$ cat config.mk
export PLATFORM = asap7
export DESIGN_NAME = prewish_multi_blinky
export DESIGN_NICKNAME = d
export VERILOG_FILES = /design/src/rtl/prewish_multi_blinky.sv
export SDC_FILE = /design/constraint.sdc
export NUM_CORES = 1
export LEC_CHECK = 0
export ABC_AREA = 1
export BUFFER_PORTS_ARGS = -buffer_cell BUFx4_ASAP7_75t_R
export CAP_MARGIN = 20
export CORE_MARGIN = 1.2
export CORE_UTILIZATION = 38
export CORNER = TC
export CTS_BUF_LIST = BUFx4_ASAP7_75t_R
export DETAILED_ROUTE_END_ITERATION = 12
export PLACE_DENSITY = 0.53
export SLEW_MARGIN = 15
export SYNTH_ARGS = -nofsm -noshare
export SYNTH_HDL_FRONTEND = slang
export SYNTH_SLANG_ARGS = --single-unit
$ cat constraint.sdc
# times in ps, capacitances in fF
create_clock -name CLK_I -period 380 [get_ports CLK_I]
set_input_delay 19 -clock CLK_I [delete_from_list [all_inputs] [get_ports CLK_I]]
set_output_delay 19 -clock CLK_I [all_outputs]
set_load 5 [all_outputs]
$ cat src/rtl/prewish_multi_blinky.sv
// Multi-channel LED pattern blinker behind a Wishbone-subset register port.
// Each channel rotates its own mask onto one LED, advancing on a shared prescaler tick.
module prewish_multi_blinky #(
    parameter  int NUM_CH    = 4,
    parameter  int MASK_BITS = 8,
    parameter  int DIV_BITS  = 22,
    localparam int CH_BITS   = (NUM_CH > 1) ? $clog2(NUM_CH) : 1
) (
    input  logic                 CLK_I,
    input  logic                 RST_I,
    input  logic                 STB_I,
    input  logic                 WE_I,
    input  logic [CH_BITS:0]     ADR_I,
    input  logic [MASK_BITS-1:0] DAT_I,
    output logic [MASK_BITS-1:0] DAT_O,
    output logic                 ACK_O,
    output logic                 o_alive,
    output logic [NUM_CH-1:0]    o_led
);

    localparam int STEP_BITS = $clog2(MASK_BITS + 1);
    localparam logic [STEP_BITS-1:0] STEP_FULL = STEP_BITS'(MASK_BITS);

    typedef enum logic {
        REG_MASK = 1'b0,
        REG_CTRL = 1'b1
    } reg_sel_e;

    logic [DIV_BITS-1:0]  div_q;
    logic                 tick;
    logic [MASK_BITS-1:0] mask_q [NUM_CH];
    logic [STEP_BITS-1:0] step_q [NUM_CH];
    logic [NUM_CH-1:0]    en_q;
    logic [NUM_CH-1:0]    oneshot_q;
    logic [NUM_CH-1:0]    done_q;

    logic                 accept;
    logic [CH_BITS-1:0]   bus_ch;
    reg_sel_e             bus_reg;
    logic [NUM_CH-1:0]    ch_hit;
    logic [NUM_CH-1:0]    wr_hit;
    logic [MASK_BITS-1:0] rd_data;

    assign tick    = &div_q;
    assign o_alive = div_q[DIV_BITS-1];

    // A held strobe is acked every other cycle because a raised ACK_O blocks the next accept.
    assign accept  = STB_I & ~ACK_O;
    assign bus_ch  = ADR_I[CH_BITS-1:0];
    assign bus_reg = reg_sel_e'(ADR_I[CH_BITS]);

    always_comb begin
        // NOTE: every always_comb output gets a default first so no path can infer a latch.
        ch_hit  = '0;
        rd_data = '0;
        for (int c = 0; c < NUM_CH; c++) begin
            if (bus_ch == CH_BITS'(c)) begin
                ch_hit[c] = 1'b1;
                rd_data   = (bus_reg == REG_CTRL)
                          ? MASK_BITS'({done_q[c], oneshot_q[c], en_q[c]})
                          : mask_q[c];
            end
        end
    end

    // Unmatched channel indices leave ch_hit empty: writes drop, reads return 0.
    assign wr_hit = ch_hit & {NUM_CH{accept & WE_I}};

    always_ff @(posedge CLK_I or posedge RST_I) begin
        // NOTE: sequential state uses non-blocking assignments so every register samples pre-edge values.
        if (RST_I) begin
            div_q <= '0;
        end else begin
            div_q <= div_q + DIV_BITS'(1);
        end
    end

    always_ff @(posedge CLK_I or posedge RST_I) begin
        if (RST_I) begin
            ACK_O <= 1'b0;
            DAT_O <= '0;
        end else begin
            ACK_O <= accept;
            DAT_O <= (accept && !WE_I) ? rd_data : '0;
        end
    end

    always_ff @(posedge CLK_I or posedge RST_I) begin
        if (RST_I) begin
            // NOTE: the per-channel arrays are plain registers, not RAM, so they take the async reset too.
            for (int c = 0; c < NUM_CH; c++) begin
                mask_q[c] <= '0;
                step_q[c] <= '0;
            end
            en_q      <= '0;
            oneshot_q <= '0;
            done_q    <= '0;
            o_led     <= '0;
        end else begin
            for (int c = 0; c < NUM_CH; c++) begin
                if (wr_hit[c]) begin
                    // A bus write to this channel wins over a coincident tick.
                    if (bus_reg == REG_CTRL) begin
                        en_q[c]      <= DAT_I[0];
                        oneshot_q[c] <= DAT_I[1];
                        done_q[c]    <= 1'b0;
                    end else begin
                        mask_q[c] <= DAT_I;
                        step_q[c] <= '0;
                        done_q[c] <= 1'b0;
                        o_led[c]  <= 1'b0;
                    end
                end else if (!en_q[c]) begin
                    o_led[c] <= 1'b0;
                end else if (tick && !done_q[c]) begin
                    if (oneshot_q[c] && (step_q[c] == STEP_FULL)) begin
                        o_led[c]  <= 1'b0;
                        done_q[c] <= 1'b1;
                    end else begin
                        o_led[c]  <= mask_q[c][MASK_BITS-1];
                        mask_q[c] <= {mask_q[c][MASK_BITS-2:0], mask_q[c][MASK_BITS-1]};
                        if (step_q[c] != STEP_FULL) begin
                            step_q[c] <= step_q[c] + STEP_BITS'(1);
                        end
                    end
                end
            end
        end
    end

endmodule
$ cat asap7_excerpts/config.mk
# Excerpt of asap7/config.mk
# A value set with ?= is a default, which the design's own settings replace.
export DONT_USE_CELLS          = *x1p*_ASAP7* *xp*_ASAP7*
export DONT_USE_CELLS          += SDF* ICG*
export IO_PLACER_H             ?= M4
export IO_PLACER_V             ?= M5
export PLACE_DENSITY ?= 0.60
export MIN_ROUTING_LAYER       ?= M2
export MIN_CLK_ROUTING_LAYER   ?= M4
export MAX_ROUTING_LAYER       ?= M7
$ cat asap7_excerpts/tech.lef
# Excerpt of asap7/lef/asap7_tech_1x_201209.lef
LAYER M2
  TYPE ROUTING ;
  DIRECTION HORIZONTAL ;
  WIDTH 0.018 ;
  PITCH 0.045 0.036 ;
END M2
LAYER M3
  TYPE ROUTING ;
  DIRECTION VERTICAL ;
  PITCH 0.036 ;
  WIDTH 0.018 ;
END M3
LAYER M4
  TYPE ROUTING ;
  DIRECTION HORIZONTAL ;
  PITCH 0.048 ;
  WIDTH 0.024 ;
END M4
LAYER M5
  TYPE ROUTING ;
  DIRECTION VERTICAL ;
  PITCH 0.048 ;
  WIDTH 0.024 ;
END M5
LAYER M6
  TYPE ROUTING ;
  DIRECTION HORIZONTAL ;
  PITCH 0.064 ;
  WIDTH 0.032 ;
END M6
LAYER M7
  TYPE ROUTING ;
  DIRECTION VERTICAL ;
  PITCH 0.064 ;
  WIDTH 0.032 ;
  TYPE ROUTING ;
  DIRECTION VERTICAL ;
END M7
# Excerpt of asap7/lef/asap7sc7p5t_28_R_1x_220121a.lef
SITE asap7sc7p5t
  CLASS CORE ;
  SIZE 0.054 BY 0.270 ;
END asap7sc7p5t
$ cat asap7_excerpts/setRC.tcl
# Excerpt of asap7/setRC.tcl
# Resistance in kohm and capacitance in fF, per um of wire. Final timing uses extracted values instead.
set_layer_rc -layer M2 -resistance 4.62311E-02 -capacitance 1.84542E-01
set_layer_rc -layer M3 -resistance 3.63251E-02 -capacitance 1.53955E-01
set_layer_rc -layer M4 -resistance 2.03083E-02 -capacitance 1.89434E-01
set_layer_rc -layer M5 -resistance 1.93005E-02 -capacitance 1.71593E-01
set_layer_rc -layer M6 -resistance 1.18619E-02 -capacitance 1.76146E-01
set_layer_rc -layer M7 -resistance 1.25311E-02 -capacitance 1.47030E-01
set_wire_rc -signal -resistance 3.23151E-02 -capacitance 1.73323E-01
set_wire_rc -clock -resistance 5.13971E-02 -capacitance 1.44549E-01
$ cat asap7_excerpts/cells.lib
/* Parts of the Liberty data used for synthesis and timing (excerpt, values as in the source).
   Cells: for some kinds of gate, the type with the most total area after synthesis. Some cells of
   the worst setup path after layout are included. Some of that path's arcs have their delay table,
   in full. Units and nominal conditions, the same in each file, are given once. Other cells,
   attributes and tables are omitted. */
/* asap7/lib/NLDM/asap7sc7p5t_AO_RVT_TT_nldm_211120.lib.gz */
library (asap7sc7p5t_AO_RVT_TT_nldm_211120) {
  delay_model : table_lookup;
  capacitive_load_unit (1,ff);
  leakage_power_unit : "1pW";
  time_unit : "1ps";
  voltage_unit : "1V";
  nom_temperature : 25;
  nom_voltage : 0.7;
  operating_conditions (PVT_0P7V_25C) {
    process : 1;
    temperature : 25;
    voltage : 0.7;
  }
  cell (AOI21x1_ASAP7_75t_R) {
    area : 0.11664;
    leakage_power () {
      value : 126.959;
    }
    pin (Y) {
      direction : output;
      function : "(!A1 * !B) + (!A2 * !B)";
      max_capacitance : 23.04;
    }
    pin (A1) {
      direction : input;
      capacitance : 1.11252;
      rise_capacitance : 1.09883;
      fall_capacitance : 1.11252;
    }
    pin (A2) {
      direction : input;
      capacitance : 0.963289;
      rise_capacitance : 0.963289;
      fall_capacitance : 0.962465;
    }
    pin (B) {
      direction : input;
      capacitance : 1.13437;
      rise_capacitance : 1.13437;
      fall_capacitance : 1.1324;
    }
  }
}
/* asap7/lib/NLDM/asap7sc7p5t_INVBUF_RVT_TT_nldm_220122.lib.gz */
library (asap7sc7p5t_INVBUF_RVT_TT_nldm_211120) {
  cell (INVx1_ASAP7_75t_R) {
    area : 0.04374;
    leakage_power () {
      value : 51.1588;
    }
    pin (Y) {
      direction : output;
      function : "!A";
      max_capacitance : 46.08;
    }
    pin (A) {
      direction : input;
      capacitance : 0.619928;
      rise_capacitance : 0.619928;
      fall_capacitance : 0.619647;
    }
  }
}
/* asap7/lib/NLDM/asap7sc7p5t_SEQ_RVT_TT_nldm_220123.lib */
library (asap7sc7p5t_SEQ_RVT_TT_nldm_220123) {
  lu_table_template (delay_template_7x7) {
    variable_1 : input_net_transition;
    variable_2 : total_output_net_capacitance;
  }
  cell (DFFASRHQNx1_ASAP7_75t_R) {
    area : 0.37908;
    leakage_power () {
      value : 288.555;
    }
    pin (QN) {
      direction : output;
      function : "IQN";
      max_capacitance : 46.08;
      timing () {
        related_pin : "CLK";
        timing_sense : non_unate;
        timing_type : rising_edge;
        cell_rise (delay_template_7x7) {
          index_1 ("5, 10, 20, 40, 80, 160, 320");
          index_2 ("0.72, 1.44, 2.88, 5.76, 11.52, 23.04, 46.08");
          values ( \
            "51.286, 56.4726, 65.0016, 79.1087, 103.387, 149.391, 240.437", \
            "53.0107, 58.1956, 66.7304, 80.8384, 105.117, 151.12, 242.151", \
            "56.3661, 61.5683, 70.0939, 84.197, 108.496, 154.343, 245.679", \
            "61.9452, 67.1315, 75.668, 89.7751, 114.05, 160.054, 251.087", \
            "69.8395, 75.034, 83.5705, 97.6775, 121.97, 167.944, 259.157", \
            "80.5917, 85.7686, 94.3048, 108.414, 132.658, 178.637, 269.669", \
            "94.6007, 99.7828, 108.309, 122.414, 146.703, 192.672, 283.54" \
          );
        }
      }
    }
    pin (CLK) {
      direction : input;
      capacitance : 0.462899;
      rise_capacitance : 0.462899;
      fall_capacitance : 0.461096;
    }
    pin (D) {
      direction : input;
      capacitance : 0.561679;
      rise_capacitance : 0.561679;
      fall_capacitance : 0.558755;
    }
    pin (RESETN) {
      direction : input;
      capacitance : 0.73979;
      rise_capacitance : 0.73979;
      fall_capacitance : 0.737324;
    }
    pin (SETN) {
      direction : input;
      capacitance : 1.07945;
      rise_capacitance : 1.07724;
      fall_capacitance : 1.07945;
    }
    ff (IQN,IQNN) {
      clear : "!SETN";
      clocked_on : "CLK";
      next_state : "!D";
      preset : "!RESETN";
    }
  }
}
/* asap7/lib/NLDM/asap7sc7p5t_SIMPLE_RVT_TT_nldm_211120.lib.gz */
library (asap7sc7p5t_SIMPLE_RVT_TT_nldm_211120) {
  lu_table_template (delay_template_7x7_x1) {
    variable_1 : input_net_transition;
    variable_2 : total_output_net_capacitance;
  }
  cell (AND3x1_ASAP7_75t_R) {
    area : 0.08748;
    leakage_power () {
      value : 100.76;
    }
    pin (Y) {
      direction : output;
      function : "(A * B * C)";
      max_capacitance : 46.08;
      timing () {
        related_pin : "A";
        timing_sense : positive_unate;
        timing_type : combinational;
        cell_rise (delay_template_7x7_x1) {
          index_1 ("5, 10, 20, 40, 80, 160, 320");
          index_2 ("0.72, 1.44, 2.88, 5.76, 11.52, 23.04, 46.08");
          values ( \
            "21.9032, 25.6856, 32.1542, 43.9193, 66.7778, 112.209, 202.934", \
            "23.199, 27.0287, 33.423, 45.264, 68.1175, 113.545, 204.27", \
            "26.0651, 29.7847, 36.242, 48.0587, 70.9473, 116.391, 207.117", \
            "30.938, 34.7693, 41.3084, 53.1461, 75.9972, 121.454, 212.187", \
            "37.527, 41.366, 47.9587, 60.032, 83.1851, 128.678, 219.423", \
            "46.8281, 50.8046, 57.4809, 69.4922, 92.6312, 138.593, 229.408", \
            "59.5596, 63.9331, 70.9588, 83.0421, 106.127, 151.84, 243.007" \
          );
        }
      }
    }
    pin (A) {
      direction : input;
      capacitance : 0.589755;
      rise_capacitance : 0.589102;
      fall_capacitance : 0.589755;
    }
    pin (B) {
      direction : input;
      capacitance : 0.553015;
      rise_capacitance : 0.553015;
      fall_capacitance : 0.541101;
    }
    pin (C) {
      direction : input;
      capacitance : 0.55229;
      rise_capacitance : 0.55229;
      fall_capacitance : 0.539277;
    }
  }
  cell (NOR2x1_ASAP7_75t_R) {
    area : 0.08748;
    leakage_power () {
      value : 82.0628;
    }
    pin (Y) {
      direction : output;
      function : "(!A * !B)";
      max_capacitance : 46.08;
      timing () {
        related_pin : "A";
        timing_sense : negative_unate;
        timing_type : combinational;
        cell_fall (delay_template_7x7_x1) {
          index_1 ("5, 10, 20, 40, 80, 160, 320");
          index_2 ("0.72, 1.44, 2.88, 5.76, 11.52, 23.04, 46.08");
          values ( \
            "8.83461, 11.2902, 16.0554, 25.5098, 44.2262, 81.657, 156.35", \
            "10.4794, 12.9493, 17.715, 27.2421, 45.9406, 83.2895, 157.99", \
            "13.661, 16.4268, 21.2972, 30.6636, 49.3392, 86.7716, 161.498", \
            "18.1092, 21.9899, 28.065, 37.7846, 56.781, 93.8669, 168.34", \
            "24.4864, 29.4085, 37.7984, 50.833, 71.2877, 108.57, 182.611", \
            "33.0952, 39.8485, 51.2644, 69.1063, 96.1583, 137.733, 211.773", \
            "45.3213, 54.3711, 69.6452, 93.8672, 130.264, 186.34, 269.013" \
          );
        }
      }
    }
    pin (A) {
      direction : input;
      capacitance : 1.00136;
      rise_capacitance : 0.963743;
      fall_capacitance : 1.00136;
    }
    pin (B) {
      direction : input;
      capacitance : 1.01718;
      rise_capacitance : 1.01718;
      fall_capacitance : 1.01471;
    }
  }
}
# Yosys cells after proc, flatten, opt, wreduce, memory -nomap -nowiden
# Index checks and enable logic that the tools add are counted.
word_totals:
  regBits: 95
  inputBits: 15
  out_inout_bits: 14
  elab_cells: 195
classes:
  n_addsub: 5
  eq_ne: 23
  mux: 84
  bitwise_logic: 4
  n_reduce_logical: 52
ops:
  columns: ["operator", "count"]
  rows:
  - ["$mux W8", 26]
  - ["$mux W4", 21]
  - ["$mux W1", 37]
  - ["$reduce_bool A2 Y1", 16]
  - ["$add A22 B1 Y22 const B", 1]
  - ["$reduce_and A22 Y1", 1]
  - ["$reduce_and A5 Y1", 4]
  - ["$add A4 B1 Y4 const B", 4]
  - ["$eq A4 B4 Y1 const B", 4]
  - ["$ne A2 B2 Y1 const B", 8]
  - ["$ne A4 B4 Y1 const B", 4]
  - ["$reduce_and A2 Y1", 8]
  - ["$reduce_and A4 Y1", 4]
  - ["$ne A3 B1 Y1 const B", 4]
  - ["$reduce_and A3 Y1", 4]
  - ["$logic_and A1 B1 Y1", 9]
  - ["$logic_not A1 Y1", 5]
  - ["$and A4 B4 Y4", 1]
  - ["$eq A2 B2 Y1 const B", 2]
  - ["$and A1 B1 Y1", 2]
  - ["$eq A2 B1 Y1 const B", 1]
  - ["$logic_not A2 Y1", 1]
  - ["$not A1 Y1", 1]

# Depth between registers and ports, before layout
depth:
  ltp_word: 6
  depth_mapped: 11
  ltp_nobuf: 9

# Worst setup path after synthesis
# Ideal clock, no wire load.
synth_timing:
  kind: "reg2reg"
  start: "reg div_q[0]"
  end: "reg mask_q[24] in the netlist's numbering"
  setup_ps: 22.9
  arrival_time_ps: 283.4
  required_ps: 357.1
  slack_ps: 73.8
  path_stages_with_launch: 9
  n_path_buf: 0
  period_less_slack_ps: 306.2
  path_cell_list: "DFFASRHQNx1 -> NOR2x2 -> NAND2x2 -> NOR2x2 -> NAND3x2 -> NOR3x2 -> NOR2x2 -> NAND2x1 -> NAND2x1"
synth_via:
  elab_chain_len: 4
synth_lines:
  columns: ["item", "line_no", "source"]
  rows:
  - ["start, declared", "29", "logic [DIV_BITS-1:0] div_q;"]
  - ["start signal, assigned", "74", "div_q <= div_q + DIV_BITS'(1);"]
  - ["$reduce_and A22 Y1", "44", "assign tick = &div_q;"]
  - ["$logic_and A1 B1 Y1", "115", "end else if (tick && !done_q[c]) begin"]
  - ["$reduce_bool A2 Y1 (no line)", null, null]
  - ["$reduce_and A4 Y1 (no line)", null, null]
  - ["end signal, assigned by index", "121", "mask_q[c] <= {mask_q[c][MASK_BITS-2:0], mask_q[c][MASK_BITS-1]};"]
  - ["end, declared", "31", "logic [MASK_BITS-1:0] mask_q [NUM_CH];"]
# No other way between the ends.
# A chain may end at the register's enable or synchronous reset.

# Worst setup path in the final report
layout_timing:
  start: "reg ACK_O"
  end: "reg mask_q[5] in the netlist's numbering"
layout_via:
  elab_chain_len: 6
  elab_cells_between_ends: 10
  cone_classes: "eq/ne: 2; mux: 1; bitwise: 4; reduce/logical: 3"
layout_lines:
  columns: ["item", "line_no", "source"]
  rows:
  - ["start, declared", "16", "output logic ACK_O,"]
  - ["start signal, assigned", "83", "ACK_O <= accept;"]
  - ["$not A1 Y1 *", "48", "assign accept = STB_I & ~ACK_O;"]
  - ["$and A1 B1 Y1 *", "48", null]
  - ["$and A1 B1 Y1 *", "67", "assign wr_hit = ch_hit & {NUM_CH{accept & WE_I}};"]
  - ["$and A4 B4 Y4 *", "67", null]
  - ["$ne A2 B2 Y1 (no line) or $reduce_bool A2 Y1 (tied branches)", null, null]
  - ["$reduce_and A4 Y1 (no line)", null, null]
# Mark *: on every way between the ends. The rest lies on a longest branch, timed or not.

# Use of the excerpt's cells after synthesis
synth_cell_usage:
  columns: ["cell_type", "count", "total_area_um2"]
  rows:
  - ["DFFASRHQNx1", 95, 36.013]
  - ["AOI21x1", 60, 6.998]
  - ["NOR2x1", 74, 6.474]
  - ["AND3x1", 53, 4.636]
  - ["INVx1", 95, 4.155]
  - ["other types (29)", 291, 32.207]
  - ["total", 668, 90.483]

# Worst setup path after layout, arc by arc
# Loads are pin plus wire capacitance. Wire resistance can move a delay away from a plain table lookup.
layout_launch:
  kind: "reg2reg"
  launch_clock_arrival_ps: 67.6
layout_arcs:
  columns: ["cell_type", "arc", "edges", "wire_delay_in_ps", "input_transition_ps", "load_fF", "arc_delay_ps"]
  rows:
  - ["DFFASRHQNx1", "CLK to QN", "rise to rise", 0.0, 30.2, 3.04, 73.6]
  - ["AND3x1", "A to Y", "rise to rise", 0.2, 41.1, 6.28, 55.0]
  - ["AND3x1", "A to Y", "rise to rise", 0.3, 62.5, 6.68, 60.4]
  - ["AO21x1", "B to Y", "rise to rise", 0.5, 66.3, 13.48, 76.2]
  - ["INVx4", "A to Y", "rise to fall", 2.1, 127.9, 10.23, 35.9]
  - ["AOI21x1", "A1 to Y", "fall to rise", 1.2, 48.2, 1.05, 19.1]
  - ["NOR2x1", "A to Y", "rise to fall", 0.1, 21.3, 0.79, 14.2]
layout_capture:
  arrival_time_ps: 406.6
  required_ps: 442.8
  slack_ps: 36.3

==> flow_summary.ini <==
[hold_path]
min-delay-start = WE_I
whs_path_depth = 4
hold_path.class = in -> reg
holdPathEnd = DAT_O[0]$_DFF_PP0_

[clock_network]
clock_latency_ps = 69
cts_max_level = 3
hold_buffers = 5
cts_resized = 0
clkTransAtPathRegs_ps = 30
cts_inserted_buffers = 9
cts_tree = done
cts_setup_buffers = 0
clock_sinks = 95
clock_tree.buffer_depth = 2
clockRootBuffer = BUFx4

[sta]
worst_slew_pin_slew_ps = 181
finalSetupViolCount = 0
timing.fmax_mhz = 2910
slew_violations = 0
rsz0062_at_grt = false
final.setup.tns_ps = 0
hold_viol_final = 0
setup_ws_ps = 36.3
relSlewSlack = 0.434
skew_ps = 6.43
period_needed_ps = 344
whs_ps = 4.36
period_share = 0.905

[worst_setup_path]
r2r_setup_slack_ps = 36
crit_buf_inv = 1
timing.rr.start = ACK_O$_DFF_PP0_
r2r_cells = 6
worst_setup_path_end_kind = flop
cp-start-kind = flop
path_common_cell = AND3x1
cp.required_ps = 443
path_class = reg -> reg
critical_path.max_fanout = 9
cp_cell_sequence = AND3x1, AND3x1, AO21x1, INVx4, AOI21x1, NOR2x1
critPathArrivalTime_ps = 407
slowest_stage = AO21x1
r2r_end = mask_q[5]$_DFFE_PP0P_
cpPeakStageDelay_ps = 76
crit_family = simple AND/OR/NAND/NOR gates

[placement]
portBuffers = 28
post-dp-hpwl_mm = 1.39
placed_cells = 892
detailedPlace.worstSlack_ps = 43.4
routabilityCongestion = 0.555

[layout]
drive_gt1_frac = 0.204
antenna_cells = 0
syn2layout_area_growth_pct = 12.5
nNetsFinal = 812
final_cells = 914

[drt]
ant_nets = 0
drt_iter0_markers = 125
drc_errors = 0
drt_wl_total_mm = 1.85
vias = 6183
wire_per_inst_um = 2.03
dr.pass1.iters = 4
via_per_inst = 6.76

[global_routing]
grt.m3_usage = 0.141
grt_pass1_vias = 5705
grt_max_degree = 57
use_m2 = 0.181
grt.total_usage = 0.0718
grt_pass1_wl_mm = 2.97
grtUsagem4 = 0.0166
grt_remaining_overflow = 0
grt_busiest_layer = M2

[synthesis]
synth.largest_area_cell = DFFASRHQNx1
yosysWarnings = 1
synth_comb_area_leader = simple AND/OR/NAND/NOR gates
synth_compound_area_frac = 0.221
synth_commonest_cells = 95 x DFFASRHQNx1, 95 x INVx1, 74 x NOR2x1
syn_area_um2 = 90.5
post-synth-top-area-fraction = 0.398
avgSynthCellArea_um2 = 0.135
synthDistinctLibCells = 34
ys_seq_area_frac = 0.398
synthAdderAreaFrac = 0
yosys.area_share.xor_xnor = 0.0354
synth_simple_gate_area_share = 0.271
ys_seq_elements = 95
netlist_top_cells_area = DFFASRHQNx1 40%, AOI21x1 7.7%, NOR2x1 7.2%, AO21x1 5.5%, AND3x1 5.1%
syn_inst = 668
synthArstFlopShare = 1.00
synth_flop_cell = DFFASRHQNx1

[die]
die_w_um = 17.8
start_util = 0.390
die_height_um = 17.8
core_um2 = 232
rows = 56
io_pins = 29
die-area_um2 = 318

[pwr]
p_leak_nw = 73.6
power_density_mw_per_mm2 = 6920
ir_drop_mv = 3.37

[outcome]
status = finished, final reports clean

[flow_run]
cap_violations = 0
cell usage in the layout (no fill, tap or decap), drive strengths merged:
cell / netlist / layout
AOI221: 2 / 2
AO21: 57 / 57
DFFASRHQN: 95 / 95
OA211: 4 / 4
AOI21: 60 / 60
BUF: 25 / 59
AND3: 55 / 55
XNOR2: 1 / 1
AO22: 2 / 2
NAND3: 10 / 10
NOR3: 16 / 16
AND2: 14 / 14
OA21: 37 / 37
TIEHI: 1 / 95
XOR2: 19 / 19
NAND2: 49 / 49
AO221: 2 / 2
OR4: 2 / 2
OAI21: 24 / 24
OR3: 12 / 12
NOR2: 83 / 83
INV: 98 / 104
cell families after synthesis:
family | after synthesis
AO/OA/AOI/OAI | 188
XOR/XNOR | 20
buffers and inverters | 123
flip-flops | 95
other | 1
AND/OR/NAND/NOR | 241
final cells by class:
class                      instances  area [um^2]
fill                            1209          130
multi-input combinational        449         47.7
sequential                        95         36.0
timing repair buffer              49         4.67
inverter                          98         4.40
tie                               95         4.16
tap                              112         3.27
clock buffer                      10         1.02
clock inverter                     6        0.554
layer usage:
metal  up-vias  routed length (um)
M3         242                 904
M4          18                 126
M2        3582                 802
M5           0                  21
M7           -                   0
M1        2341                   -
M6           0                   0
worst max-delay path by stage:
stage | from | to | slack (ps) | cells after the start
2_1_floorplan | div_q[0]$_DFF_PP0_ | mask_q[24]$_DFFE_PP0P_ | 74 | 8
3_3_place_gp | ACK_O$_DFF_PP0_ | mask_q[3]$_DFFE_PP0P_ | 49 | 6
3_5_place_dp | ACK_O$_DFF_PP0_ | mask_q[7]$_DFFE_PP0P_ | 43 | 5
4_1_cts | ACK_O$_DFF_PP0_ | mask_q[5]$_DFFE_PP0P_ | 38 | 6
5_1_grt | ACK_O$_DFF_PP0_ | mask_q[2]$_DFFE_PP0P_ | 23 | 6
6_report | ACK_O$_DFF_PP0_ | mask_q[5]$_DFFE_PP0P_ | 36 | 6
where the power goes:
group / switching (W) / internal (W) / leakage (nW) / total (W)
Sequential: 0.0000336 / 0.000269 / 15.9 / 0.000303
Combinational: 0.000140 / 0.0000959 / 55.8 / 0.000236
Clock: 0.000109 / 0.0000561 / 1.86 / 0.000165
Total: 0.000283 / 0.000421 / 73.6 / 0.000704
state kept, by name, summed over array words and instances, names as in the netlist:
signal     cells
o_led          4
mask_q        32
DAT_O          8
done_q         4
div_q         22
oneshot_q      4
step_q        16
en_q           4
ACK_O          1
metrics by stage:
step | power (W) | instance area [um^2] | utilization
after floorplan | 0.000514 | 94.6 | -
after global placement | 0.000543 | 99.8 | 0.430
after detailed placement | 0.000546 | 99.8 | 0.430
after CTS | 0.000709 | 102 | 0.439
after global routing | 0.000733 | 102 | 0.439
final | 0.000704 | 102 | 0.439
tightest hold or removal path: stages:
cell and delay (ps):
BUFx4 23, INVx1 10, AND3x1 20, OA21x2 18
Power figures use the tool's default switching activity.
